**src/rtl/uc_sequencer_pkg.sv**
```systemverilog
`default_nettype none
// ============================================================================
//  Module      : uc_sequencer_pkg
//  Description : Shared definitions for the instruction sequencer: field
//                widths, opcode constants and the FSM state encoding.
//  Revision    : 1.0 - initial release
// ============================================================================
package uc_sequencer_pkg;

    // Instruction field widths
    localparam int c_DATA_W = 8;
    localparam int c_OP_W   = 4;
    localparam int c_ARG_W  = 4;

    // Opcodes (instr[7:4]); 9..E are illegal
    localparam logic [c_OP_W-1:0] c_OP_NOP = 4'h0;
    localparam logic [c_OP_W-1:0] c_OP_LDA = 4'h1;
    localparam logic [c_OP_W-1:0] c_OP_LDI = 4'h2;
    localparam logic [c_OP_W-1:0] c_OP_ADD = 4'h3;
    localparam logic [c_OP_W-1:0] c_OP_SUB = 4'h4;
    localparam logic [c_OP_W-1:0] c_OP_JMP = 4'h5;
    localparam logic [c_OP_W-1:0] c_OP_JZ  = 4'h6;
    localparam logic [c_OP_W-1:0] c_OP_IN  = 4'h7;
    localparam logic [c_OP_W-1:0] c_OP_OUT = 4'h8;
    localparam logic [c_OP_W-1:0] c_OP_HLT = 4'hF;

    // Sequencer state encoding
    localparam int c_ST_W = 3;
    localparam logic [c_ST_W-1:0] c_ST_FETCH    = 3'd0;
    localparam logic [c_ST_W-1:0] c_ST_DECODE   = 3'd1;
    localparam logic [c_ST_W-1:0] c_ST_EXEC     = 3'd2;
    localparam logic [c_ST_W-1:0] c_ST_OPER     = 3'd3;
    localparam logic [c_ST_W-1:0] c_ST_IMM      = 3'd4;
    localparam logic [c_ST_W-1:0] c_ST_WAIT_IN  = 3'd5;
    localparam logic [c_ST_W-1:0] c_ST_WAIT_OUT = 3'd6;
    localparam logic [c_ST_W-1:0] c_ST_HALT     = 3'd7;

endpackage
`default_nettype wire

```
**src/rtl/uc_decode.sv**
```systemverilog
`default_nettype none
// ============================================================================
//  Module      : uc_decode
//  Description : Combinational opcode classifier.
//                i_opcode     - 4-bit opcode
//                o_single     - single-cycle execute class (NOP..JZ)
//                o_two_byte   - needs an immediate byte (LDI)
//                o_io         - external I/O handshake (IN, OUT)
//                o_halt       - HLT
//                o_illegal    - opcodes 9..E
//  Revision    : 1.0 - initial release
// ============================================================================
module uc_decode
    import uc_sequencer_pkg::*;
(
    input  logic [c_OP_W-1:0] i_opcode,
    output logic              o_single,
    output logic              o_two_byte,
    output logic              o_io,
    output logic              o_halt,
    output logic              o_illegal
);

    always_comb begin
        o_single   = 1'b0;
        o_two_byte = 1'b0;
        o_io       = 1'b0;
        o_halt     = 1'b0;
        o_illegal  = 1'b0;
        case (i_opcode)
            c_OP_NOP, c_OP_LDA, c_OP_ADD,
            c_OP_SUB, c_OP_JMP, c_OP_JZ:  o_single   = 1'b1;
            c_OP_LDI:                     o_two_byte = 1'b1;
            c_OP_IN, c_OP_OUT:            o_io       = 1'b1;
            c_OP_HLT:                     o_halt     = 1'b1;
            default:                      o_illegal  = 1'b1;
        endcase
    end

endmodule
`default_nettype wire

```
**src/rtl/uc_sequencer.sv**
```systemverilog
`default_nettype none
// ============================================================================
//  Module      : uc_sequencer
//  Description : Fetch/decode/execute sequencer for the 8-bit processor.
//                Produces the accontrol strobes (jump, jumpC, sin, sub, InA,
//                twone), program-memory strobes (mem_rd, pc_inc, ir_load)
//                and the input/output handshakes.
//  Ports       : clock, reset (sync, active-high), instr[7:0], in_valid,
//                out_ready -> mem_rd, pc_inc, ir_load, jump, jumpC, sin, sub,
//                InA, twone, in_ready, out_valid, halted, illegal
//  Build macro : UC_ILLEGAL_TRAP_EN - illegal opcodes 9..E halt the sequencer
//                and raise 'illegal'; otherwise they behave as NOP.
//  Revision    : 1.0 - initial release
// ============================================================================
module uc_sequencer
    import uc_sequencer_pkg::*;
(
    input  logic                clock,
    input  logic                reset,
    input  logic [c_DATA_W-1:0] instr,
    input  logic                in_valid,
    input  logic                out_ready,
    output logic                mem_rd,
    output logic                pc_inc,
    output logic                ir_load,
    output logic                jump,
    output logic                jumpC,
    output logic                sin,
    output logic                sub,
    output logic                InA,
    output logic                twone,
    output logic                in_ready,
    output logic                out_valid,
    output logic                halted,
    output logic                illegal
);

    logic [c_ST_W-1:0] r_state;
    logic [c_ST_W-1:0] w_next;
    logic [c_OP_W-1:0] r_op;
    logic [c_OP_W-1:0] w_opcode;
    logic              w_single;
    logic              w_two_byte;
    logic              w_io;
    logic              w_halt;
    logic              w_illegal;

    // During DECODE the IR is still being loaded, so classify straight from
    // the memory bus; afterwards use the captured opcode.
    assign w_opcode = (r_state == c_ST_DECODE) ? instr[c_DATA_W-1:c_ARG_W] : r_op;

    uc_decode u_decode (
        .i_opcode   (w_opcode),
        .o_single   (w_single),
        .o_two_byte (w_two_byte),
        .o_io       (w_io),
        .o_halt     (w_halt),
        .o_illegal  (w_illegal)
    );

    // ------------------------------------------------------------------
    // State and IR registers
    // ------------------------------------------------------------------
    always_ff @(posedge clock) begin
        if (reset) begin
            r_state <= c_ST_FETCH;
            r_op    <= c_OP_NOP;
        end else begin
            r_state <= w_next;
            if (r_state == c_ST_DECODE) begin
                r_op <= instr[c_DATA_W-1:c_ARG_W];
            end
        end
    end

`ifdef UC_ILLEGAL_TRAP_EN
    logic r_illegal;

    // Sticky trap flag; only reset clears it, matching the HALT exit.
    always_ff @(posedge clock) begin
        if (reset) begin
            r_illegal <= 1'b0;
        end else if ((r_state == c_ST_DECODE) && w_illegal) begin
            r_illegal <= 1'b1;
        end
    end

    logic w_unused;
    assign w_unused = &{1'b0, instr[c_ARG_W-1:0]};
`else
    logic w_unused;
    assign w_unused = &{1'b0, instr[c_ARG_W-1:0], w_illegal};
`endif

    // ------------------------------------------------------------------
    // Next-state logic
    // ------------------------------------------------------------------
    always_comb begin
        w_next = r_state;
        case (r_state)
            c_ST_FETCH:  w_next = c_ST_DECODE;
            c_ST_DECODE: begin
                if (w_two_byte) begin
                    w_next = c_ST_OPER;
                end else if (w_halt) begin
                    w_next = c_ST_HALT;
                end else if (w_single || w_io) begin
                    w_next = c_ST_EXEC;
                end else begin
`ifdef UC_ILLEGAL_TRAP_EN
                    w_next = c_ST_HALT;
`else
                    w_next = c_ST_EXEC;
`endif
                end
            end
            c_ST_EXEC: begin
                if (w_io) begin
                    w_next = (r_op == c_OP_IN) ? c_ST_WAIT_IN : c_ST_WAIT_OUT;
                end else begin
                    w_next = c_ST_FETCH;
                end
            end
            c_ST_OPER:     w_next = c_ST_IMM;
            c_ST_IMM:      w_next = c_ST_FETCH;
            c_ST_WAIT_IN:  w_next = in_valid  ? c_ST_FETCH : c_ST_WAIT_IN;
            c_ST_WAIT_OUT: w_next = out_ready ? c_ST_FETCH : c_ST_WAIT_OUT;
            c_ST_HALT:     w_next = c_ST_HALT;
            default:       w_next = c_ST_FETCH;
        endcase
    end

    // ------------------------------------------------------------------
    // Output decode. Everything is forced low while reset is asserted so an
    // abandoned instruction cannot emit a strobe in the reset cycle.
    // ------------------------------------------------------------------
    always_comb begin
        mem_rd    = 1'b0;
        pc_inc    = 1'b0;
        ir_load   = 1'b0;
        jump      = 1'b0;
        jumpC     = 1'b0;
        sin       = 1'b0;
        sub       = 1'b0;
        InA       = 1'b0;
        twone     = 1'b0;
        in_ready  = 1'b0;
        out_valid = 1'b0;
        halted    = 1'b0;
        illegal   = 1'b0;
        if (!reset) begin
            case (r_state)
                c_ST_FETCH, c_ST_OPER: begin
                    mem_rd = 1'b1;
                    pc_inc = 1'b1;
                end
                c_ST_DECODE: ir_load = 1'b1;
                c_ST_EXEC: begin
                    case (r_op)
                        c_OP_ADD: sin = 1'b1;
                        c_OP_SUB: begin
                            sin = 1'b1;
                            sub = 1'b1;
                        end
                        c_OP_JMP: jump  = 1'b1;
                        c_OP_JZ:  jumpC = 1'b1;
                        default:  ;
                    endcase
                end
                c_ST_IMM: twone = 1'b1;
                c_ST_WAIT_IN: begin
                    in_ready = in_valid;
                    InA      = in_valid;
                end
                c_ST_WAIT_OUT: out_valid = 1'b1;
                c_ST_HALT: begin
                    halted = 1'b1;
`ifdef UC_ILLEGAL_TRAP_EN
                    illegal = r_illegal;
`endif
                end
                default: ;
            endcase
        end
    end

endmodule
`default_nettype wire

```
**config.mk**
```make
export PLATFORM = ihp-sg13g2
export DESIGN_NAME = uc_sequencer
export DESIGN_NICKNAME = d
export VERILOG_FILES = /design/src/rtl/uc_sequencer_pkg.sv /design/src/rtl/uc_decode.sv /design/src/rtl/uc_sequencer.sv
export SDC_FILE = /design/constraint.sdc
export NUM_CORES = 1
export LEC_CHECK = 0
export ABC_AREA = 1
export BUFFER_PORTS_ARGS = -buffer_cell sg13g2_buf_2
export CAP_MARGIN = 20
export CORE_AREA = 35 35 98 101
export DETAILED_ROUTE_END_ITERATION = 8
export DIE_AREA = 0 0 133 136
export HOLD_SLACK_MARGIN = 0.15
export SLEW_MARGIN = 20
export SYNTH_ARGS = -nofsm -noshare
export SYNTH_HDL_FRONTEND = slang
export SYNTH_SLANG_ARGS = --single-unit
```
**constraint.sdc**
```tcl
create_clock -name clock -period 1.32 [get_ports clock]
set_input_delay 0.132 -clock clock [delete_from_list [all_inputs] [get_ports clock]]
set_output_delay 0.132 -clock clock [all_outputs]
set_load 0.03 [all_outputs]
```
==> impl_results.md, run 1 <==
- Outcome: completed
- Unrepaired setup endpoints after global routing: no
- Setup TNS: 0 ps
- Fin. Hold Viols: 0
- DR vias/cell: approximately 5.3
- Layout Nets: ~140
- H-tree levels: 1
- HP Class: input port to register
- Initial Util: approximately 28%
- DR pass1 iterations: 4
- Sequential cell area fraction in the yosys report: 32.1%
- Die height: roughly 140 um
- CP required: approximately 1200 ps
- Kind of critical path: register to primary output
- Worst path arrival time: 1070 ps
- MaxCap Viol Count: 0
- Layout area overhead: 23.6%
- GR Util All Layers: 2.08%
- Final setup viols: 0
- Power consumption: about 0.52 mW
- Max-fanout violation count: 0
- Clock tree root buffer cell: buf_2
- I/O pin total: 25
- Max-slew violations: 0
- Routability cong.: 0.516
- Post-Route WL: 2690 um
- Die Width: ~130 um
- CP max FO: 7
- CTS tree: built
- R2R cell count: 9
- Global-route wire length before repair: 4080 um
- Tapcell Cnt: 0
- Startpoint Class: register
- Core Box Area: 3800 um^2
- Row count: 16
- Reg clk slew, reported paths: 60 ps
- # clock sinks: 7
- DR iter-0 viols: 24
- Syn Inst Count: between 90 and 100
- Num CTS Buffers: 3
- Worst setup EP type: primary output
- Worst-Margin Slew: roughly 200 ps
- Crit path time final: between 1000 and 1500 ps
- Ratio of cells with drive above 1 in the final layout: approximately 28%
- Die area: 18,100 um^2
- Max Clock Skew: ~11 ps
- DRC viols: 0
- Syn Area/Cell: 11.4 um^2
- Grt total ovfl: 0
- Area of the mapped netlist: ~1100 um^2
- Hold Path Stages: 3
- HPWL Detailed: 2300 um
- Synth warn: 1
- Vias in the first global route: 640
- Worst-Skew Late Latency: 160 ps
- Avg WL per Cell: between 20 and 25 um
- Routed via count: around 650
- Distinct cell type count after synthesis: 20
- Fillers: 278
- Yosys reg bits: 7
- Initial antenna violation count: 0
- Pwr dens: approximately 400 nW/um^2
- Period utilization: 91.3%
- DRT antenna net count: 0
- Max Freq: 830 MHz
- IO buf count: 19
- Max transition margin: roughly 90%
- Pleak: 155 nW
- Clock buffer depth: 2
- Antenna diode count: 0
- Max rail drop VDD: roughly 6500 uV
- Largest net degree at the start of global routing: 9
[cell families (layout without fill, tap and decap cells)]
| group | count (synthesis) | in the layout | share of synthesized area, % |
|---|---|---|---|
| DFF | 7 | 7 | 32.1 |
| buffers and inverters | 15 | 37 | 10.4 |
| other | 2 | 8 | 1.36 |
| and+or+nand+nor | 60 | 60 | 47.4 |
| AOI/OAI and AO/OA | 10 | 10 | 8.83 |
[layout make-up]
type                       count  area (um^2)  area share [%]
clock buffer                   3         27.2            2.06
sequential                     7          348            26.4
tie                            8         58.1            4.40
inverter                      10         67.1            5.08
clock inverter                 1         5.44           0.412
multi-input combinational     70          611            46.3
timing repair buffer          23          203            15.4
[worst max-delay path: stages (launching register included)]
cell and delay, ps:
dfrbpq_2 230, inv_4 40, nand3_1 70, buf_2 100, nor2_1 80, nand2_1 100, nor2_1 90, a21o_1 90
buf_2 120
[report_power, final]
part	switching (mW)	total [mW]	internal [mW]
registers	0.0114	0.318	0.306
clock network	0.0537	0.101	0.0472
logic	0.0688	0.103	0.0345
total	0.134	0.522	0.388
[cell usage after synthesis]
master	instances	area share, %
a21o_1	1	1.2
a21oi_1	8	6.8
buf_1	4	2.7
buf_4	1	1.4
dfrbpq_1	7	32
inv_1	7	3.6
inv_2	1	0.68
inv_4	2	2.0
nand2_1	23	16
nand2_2	3	3.1
nand2b_1	1	0.85
nand3_1	7	5.9
nand3b_1	1	1.2
nor2_1	12	8.1
nor3_1	7	5.9
nor3_2	1	1.5
nor4_1	5	5.1
o21ai_1	1	0.85
tiehi	1	0.68
tielo	1	0.68
[registers in the layout (all words and copies together) (netlist names)]
name / flops
r_op: 4
r_state: 3
[routing by layer]
layer	GRT usage, %	part of all wire (%)	vias to the layer above	wire (um)
Metal1	-	-	355	-
Metal2	4.77	47	291	1280
Metal3	3.67	52	6	1400
Metal4	0	0.48	0	13
Metal5	0	0	-	0
[final timing paths]
path                            startpoint          to  slack (ps)
worst max-delay path            r_state[0]         sin         120
worst min register to register     r_op[2]     r_op[2]         380
worst min-delay path              instr[6]     r_op[2]         170
worst max register to register  r_state[1]  r_state[0]         200
[layout by cell type, fill, tap and decap left out]
cell type	instances
nand2_2	3
nand2b_1	1
nor3_1	7
nor4_1	4
nor3_2	1
nand2_1	23
a21o_1	1
dfrbpq_1	4
a21oi_1	8
inv_2	1
nand3b_1	1
buf_2	23
buf_1	3
o21ai_1	1
inv_4	2
tiehi	7
inv_1	8
tielo	1
dfrbpq_2	3
nor4_2	1
nor2_1	12
nand3_1	7
[through the flow]
stage | hold WS (ps) | cells | area, um^2 | setup slack [ps] | utilization, %
global placement | 345 | 116 | 1260 | 160 | 33.0
CTS | 172 | 120 | 1290 | 44.6 | 33.9
finish | 173 | 122 | 1320 | 115 | 34.7
floorplan | 253 | 100 | 1110 | 203 | -
detailed placement | 343 | 116 | 1260 | 144 | 33.0
global route | 172 | 122 | 1320 | 16.3 | 34.7
[timing repair]
| action | in CTS | in global routing |
|---|---|---|
| setup buffers | 0 | 2 |
| endpoints found under the hold margin | 0 | 0 |
| hold buffers | 0 | 0 |
| gates resized for setup | 0 | 4 |
| endpoints found under the setup margin | 0 | 3 |
Note: power is estimated with default switching activity, not from simulation.
==> inputs of run 2 (changes only) <==
--- a/config.mk
+++ b/config.mk
@@ -8,9 +8,9 @@
 export ABC_AREA = 1
 export BUFFER_PORTS_ARGS = -buffer_cell sg13g2_buf_2
 export CAP_MARGIN = 20
-export CORE_AREA = 35 35 98 101
+export CORE_AREA = 20 20 83 86
 export DETAILED_ROUTE_END_ITERATION = 8
-export DIE_AREA = 0 0 133 136
+export DIE_AREA = 0 0 103 106
 export HOLD_SLACK_MARGIN = 0.15
 export SLEW_MARGIN = 20
 export SYNTH_ARGS = -nofsm -noshare
==> run 2 against run 1 <==
Effect of this change:
- routed wire length is 15% lower
- worst hold slack better by 2.3 ps
- utilization is 0.22 points higher
- register-to-register slack worse by 60 ps
- count of clock-buffer cells in the layout stayed put
- non-clock buffer count stayed put
- critical path depth is 1 lower
- first-iteration DRC count grew to 3.1 times the previous value
- global-route usage is 1.0 points higher
- power is 0.47% lower
- largest cell class unchanged
==> impl_results.md, run 2 (synthesized netlist as in run 1, its figures left out) <==
- Outcome: completed
- DRT antenna net count: 0 (unchanged)
- Critical path cell sequence: dlygate4sd3_1, buf_2, buf_1, inv_1, nand2_1, nor3_1, buf_2
- Die area: 10,900 um^2 (-40%)
- Biggest regs: r_op: 4 flops, r_state: 3 flops
- Unrepaired setup endpoints after global routing: no
- Fin. Hold Viols: 0 (unchanged)
- Avg WL per Cell: 18.7 um (-15%)
- Clock tree root buffer cell: buf_2
- Layout area overhead: 23.4%
- HP Class: input port to register
- Critical-path top delay cell: dlygate4sd3_1
- Hold slack: 175 ps (+2.27 ps)
- Routed length on Metal2: 1110 um (-13%)
- Worst Path Buf+Inv: 5 (+2)
- Setup TNS: 0 ps (unchanged)
- Die height: 106 um (-22%)
- Tapcell Cnt: 0 (unchanged)
- Clock buffer depth: 2 (unchanged)
- Max Clock Skew: 11.2 ps (-0.148 ps)
- Vias in the first global route: 648 (+1.3%)
- Max-fanout violation count: 0 (unchanged)
- Metal3 routed WL: 1140 um (-18%)
- CP max stage delay: 360 ps (+130 ps)
- Row count: 16 (unchanged)
- Startpoint Class: input port
- Most flop-heavy register: r_op
- H-tree levels: 1 (unchanged)
- Routability cong.: 0.529 (+2.4%)
- Most frequent cells in the layout: 23 x nand2_1, 22 x buf_2, 12 x nor2_1, 8 x inv_1, 8 x a21oi_1
- Period utilization: 93.3% (+2.1 points)
- Crit path time final: 1230 ps (+27.2 ps)
- Worst path arrival time: 1100 ps (+30 ps)
- Grt total ovfl: 0 (unchanged)
- Routed via count: 630 (-3.4%)
- Reg clk slew, reported paths: 60 ps (about the same)
- DR vias/cell: 5.16 (-3.4%)
- Max reg flops: 4 (unchanged)
- DR iter-0 viols: 75 (+210%)
- Worst-Skew Late Latency: 160 ps (about the same)
- Metal4 wire len: 28 um (+120%)
- Pwr dens: 394 nW/um^2 (-0.33%)
- DRC viols: 0 (unchanged)
- DR pass1 iterations: 4 (unchanged)
- Global-route wire length before repair: 3760 um (-7.8%)
- MaxCap Viol Count: 0 (unchanged)
- Die Width: 103 um (-23%)
- Kind of critical path: input port to primary output
- Layout Nets: 135 (unchanged)
- Worst setup EP type: primary output
- Largest net degree at the start of global routing: 9 (unchanged)
- Initial antenna violation count: 0 (unchanged)
- CP top delay family: buffers and inverters
- Core Box Area: 3770 um^2 (-0.76%)
- Final setup viols: 0 (unchanged)
- Num CTS Buffers: 3 (unchanged)
- Ratio of cells with drive above 1 in the final layout: 24.6% (-3.3 points)
- Max-slew violations: 0 (unchanged)
- Commonest non-fill, non-tap cell in the layout: nand2_1
- Max Freq: 812 MHz (-2.2%)
- Pleak: 157 nW (+0.84%)
- Antenna diode count: 0 (unchanged)
- Resize count post-CTS: 0 (unchanged)
- I/O pin total: 25 (unchanged)
- CTS tree: built
- Worst-Margin Slew: 217 ps (+14.2 ps)
- IO buf count: 19 (unchanged)
- GR Util All Layers: 3.11% (+1.0 points)
- Most common cell on crit path: buf_2
- # clock sinks: 7 (unchanged)
- Post-Route WL: 2280 um (-15%)
- Initial Util: 28.3% (+0.22 points)
- CP required: 1190 ps (about the same)
- Max rail drop VDD: 3030 uV (-53%)
- CP max FO: 7 (unchanged)
- HPWL Detailed: 1900 um (-17%)
- Max transition margin: 91.3% (-0.57 points)
-- run 2: changes by cell type in the layout (fill, tap and decap cells not counted), sizes merged --
cell | before | now
dlygate4sd3 | 0 | 1
buf | 26 | 25
-- run 2: worst paths after layout --
check / cells past startpoint / slack [ps] / startpoint / endpoint
worst max-delay path: 7 / 90 / reset / out_valid
worst min-delay path: 3 / 180 / instr[6] / r_op[2]
worst max register to register: 9 / 140 / r_state[1] / r_state[1]
worst min register to register: 2 / 370 / r_op[2] / r_op[2]
-- run 2: final cells by class --
cell class / count / area, um^2
repair buffers: 23 / 218
flip-flops and latches: 7 / 343
tie cells: 8 / 58.1
clock inverters: 1 / 5.44
inverters: 10 / 67.1
clock buffers: 3 / 27.2
fillers: 259 / 2450
multi-input cells: 70 / 601
-- run 2: where the power goes --
| part | internal (mW) | switching [mW] |
|---|---|---|
| Sequential | 0.305 | 0.0112 |
| Clock | 0.0472 | 0.0530 |
| Combinational | 0.0362 | 0.0671 |
-- run 2: metal layers --
| layer | track usage (%) | vias up | share of wire, % |
|---|---|---|---|
| Metal1 | - | 356 | - |
| Metal2 | 7.40 | 265 | 49 |
| Metal4 | 0 | 0 | 1.2 |
| Metal5 | 0 | - | 0 |
| Metal3 | 5.33 | 9 | 50 |
-- run 2: stage by stage --
step                power (mW)  util [%]  std cells  worst slack [ps]  cell area [um^2]
finish                   0.519      35.0        122              88.1              1320
global route             0.548      35.0        122              1.81              1320
CTS                      0.521      34.6        121              48.6              1300
detailed placement       0.419      33.3        116               156              1260
global placement         0.418      33.3        116               155              1260
floorplan                0.392         -        100               203              1110
-- run 2: worst reg2reg max path, stage by stage (launching register included) --
cell,delay [ps]
dfrbpq_1,270
inv_4,70
nand3_1,40
buf_1,160
nand2_1,120
nand2_2,50
nand3_1,110
nand2_1,80
nand3_1,80
a21oi_1,70
-- run 2: what timing repair did --
| item | in CTS | in global routing |
|---|---|---|
| setup endpoints to repair | 0 | 2 |
| hold buffers | 1 | 0 |
| setup buffers | 0 | 1 |
| endpoints found under the hold margin | 3 | 0 |
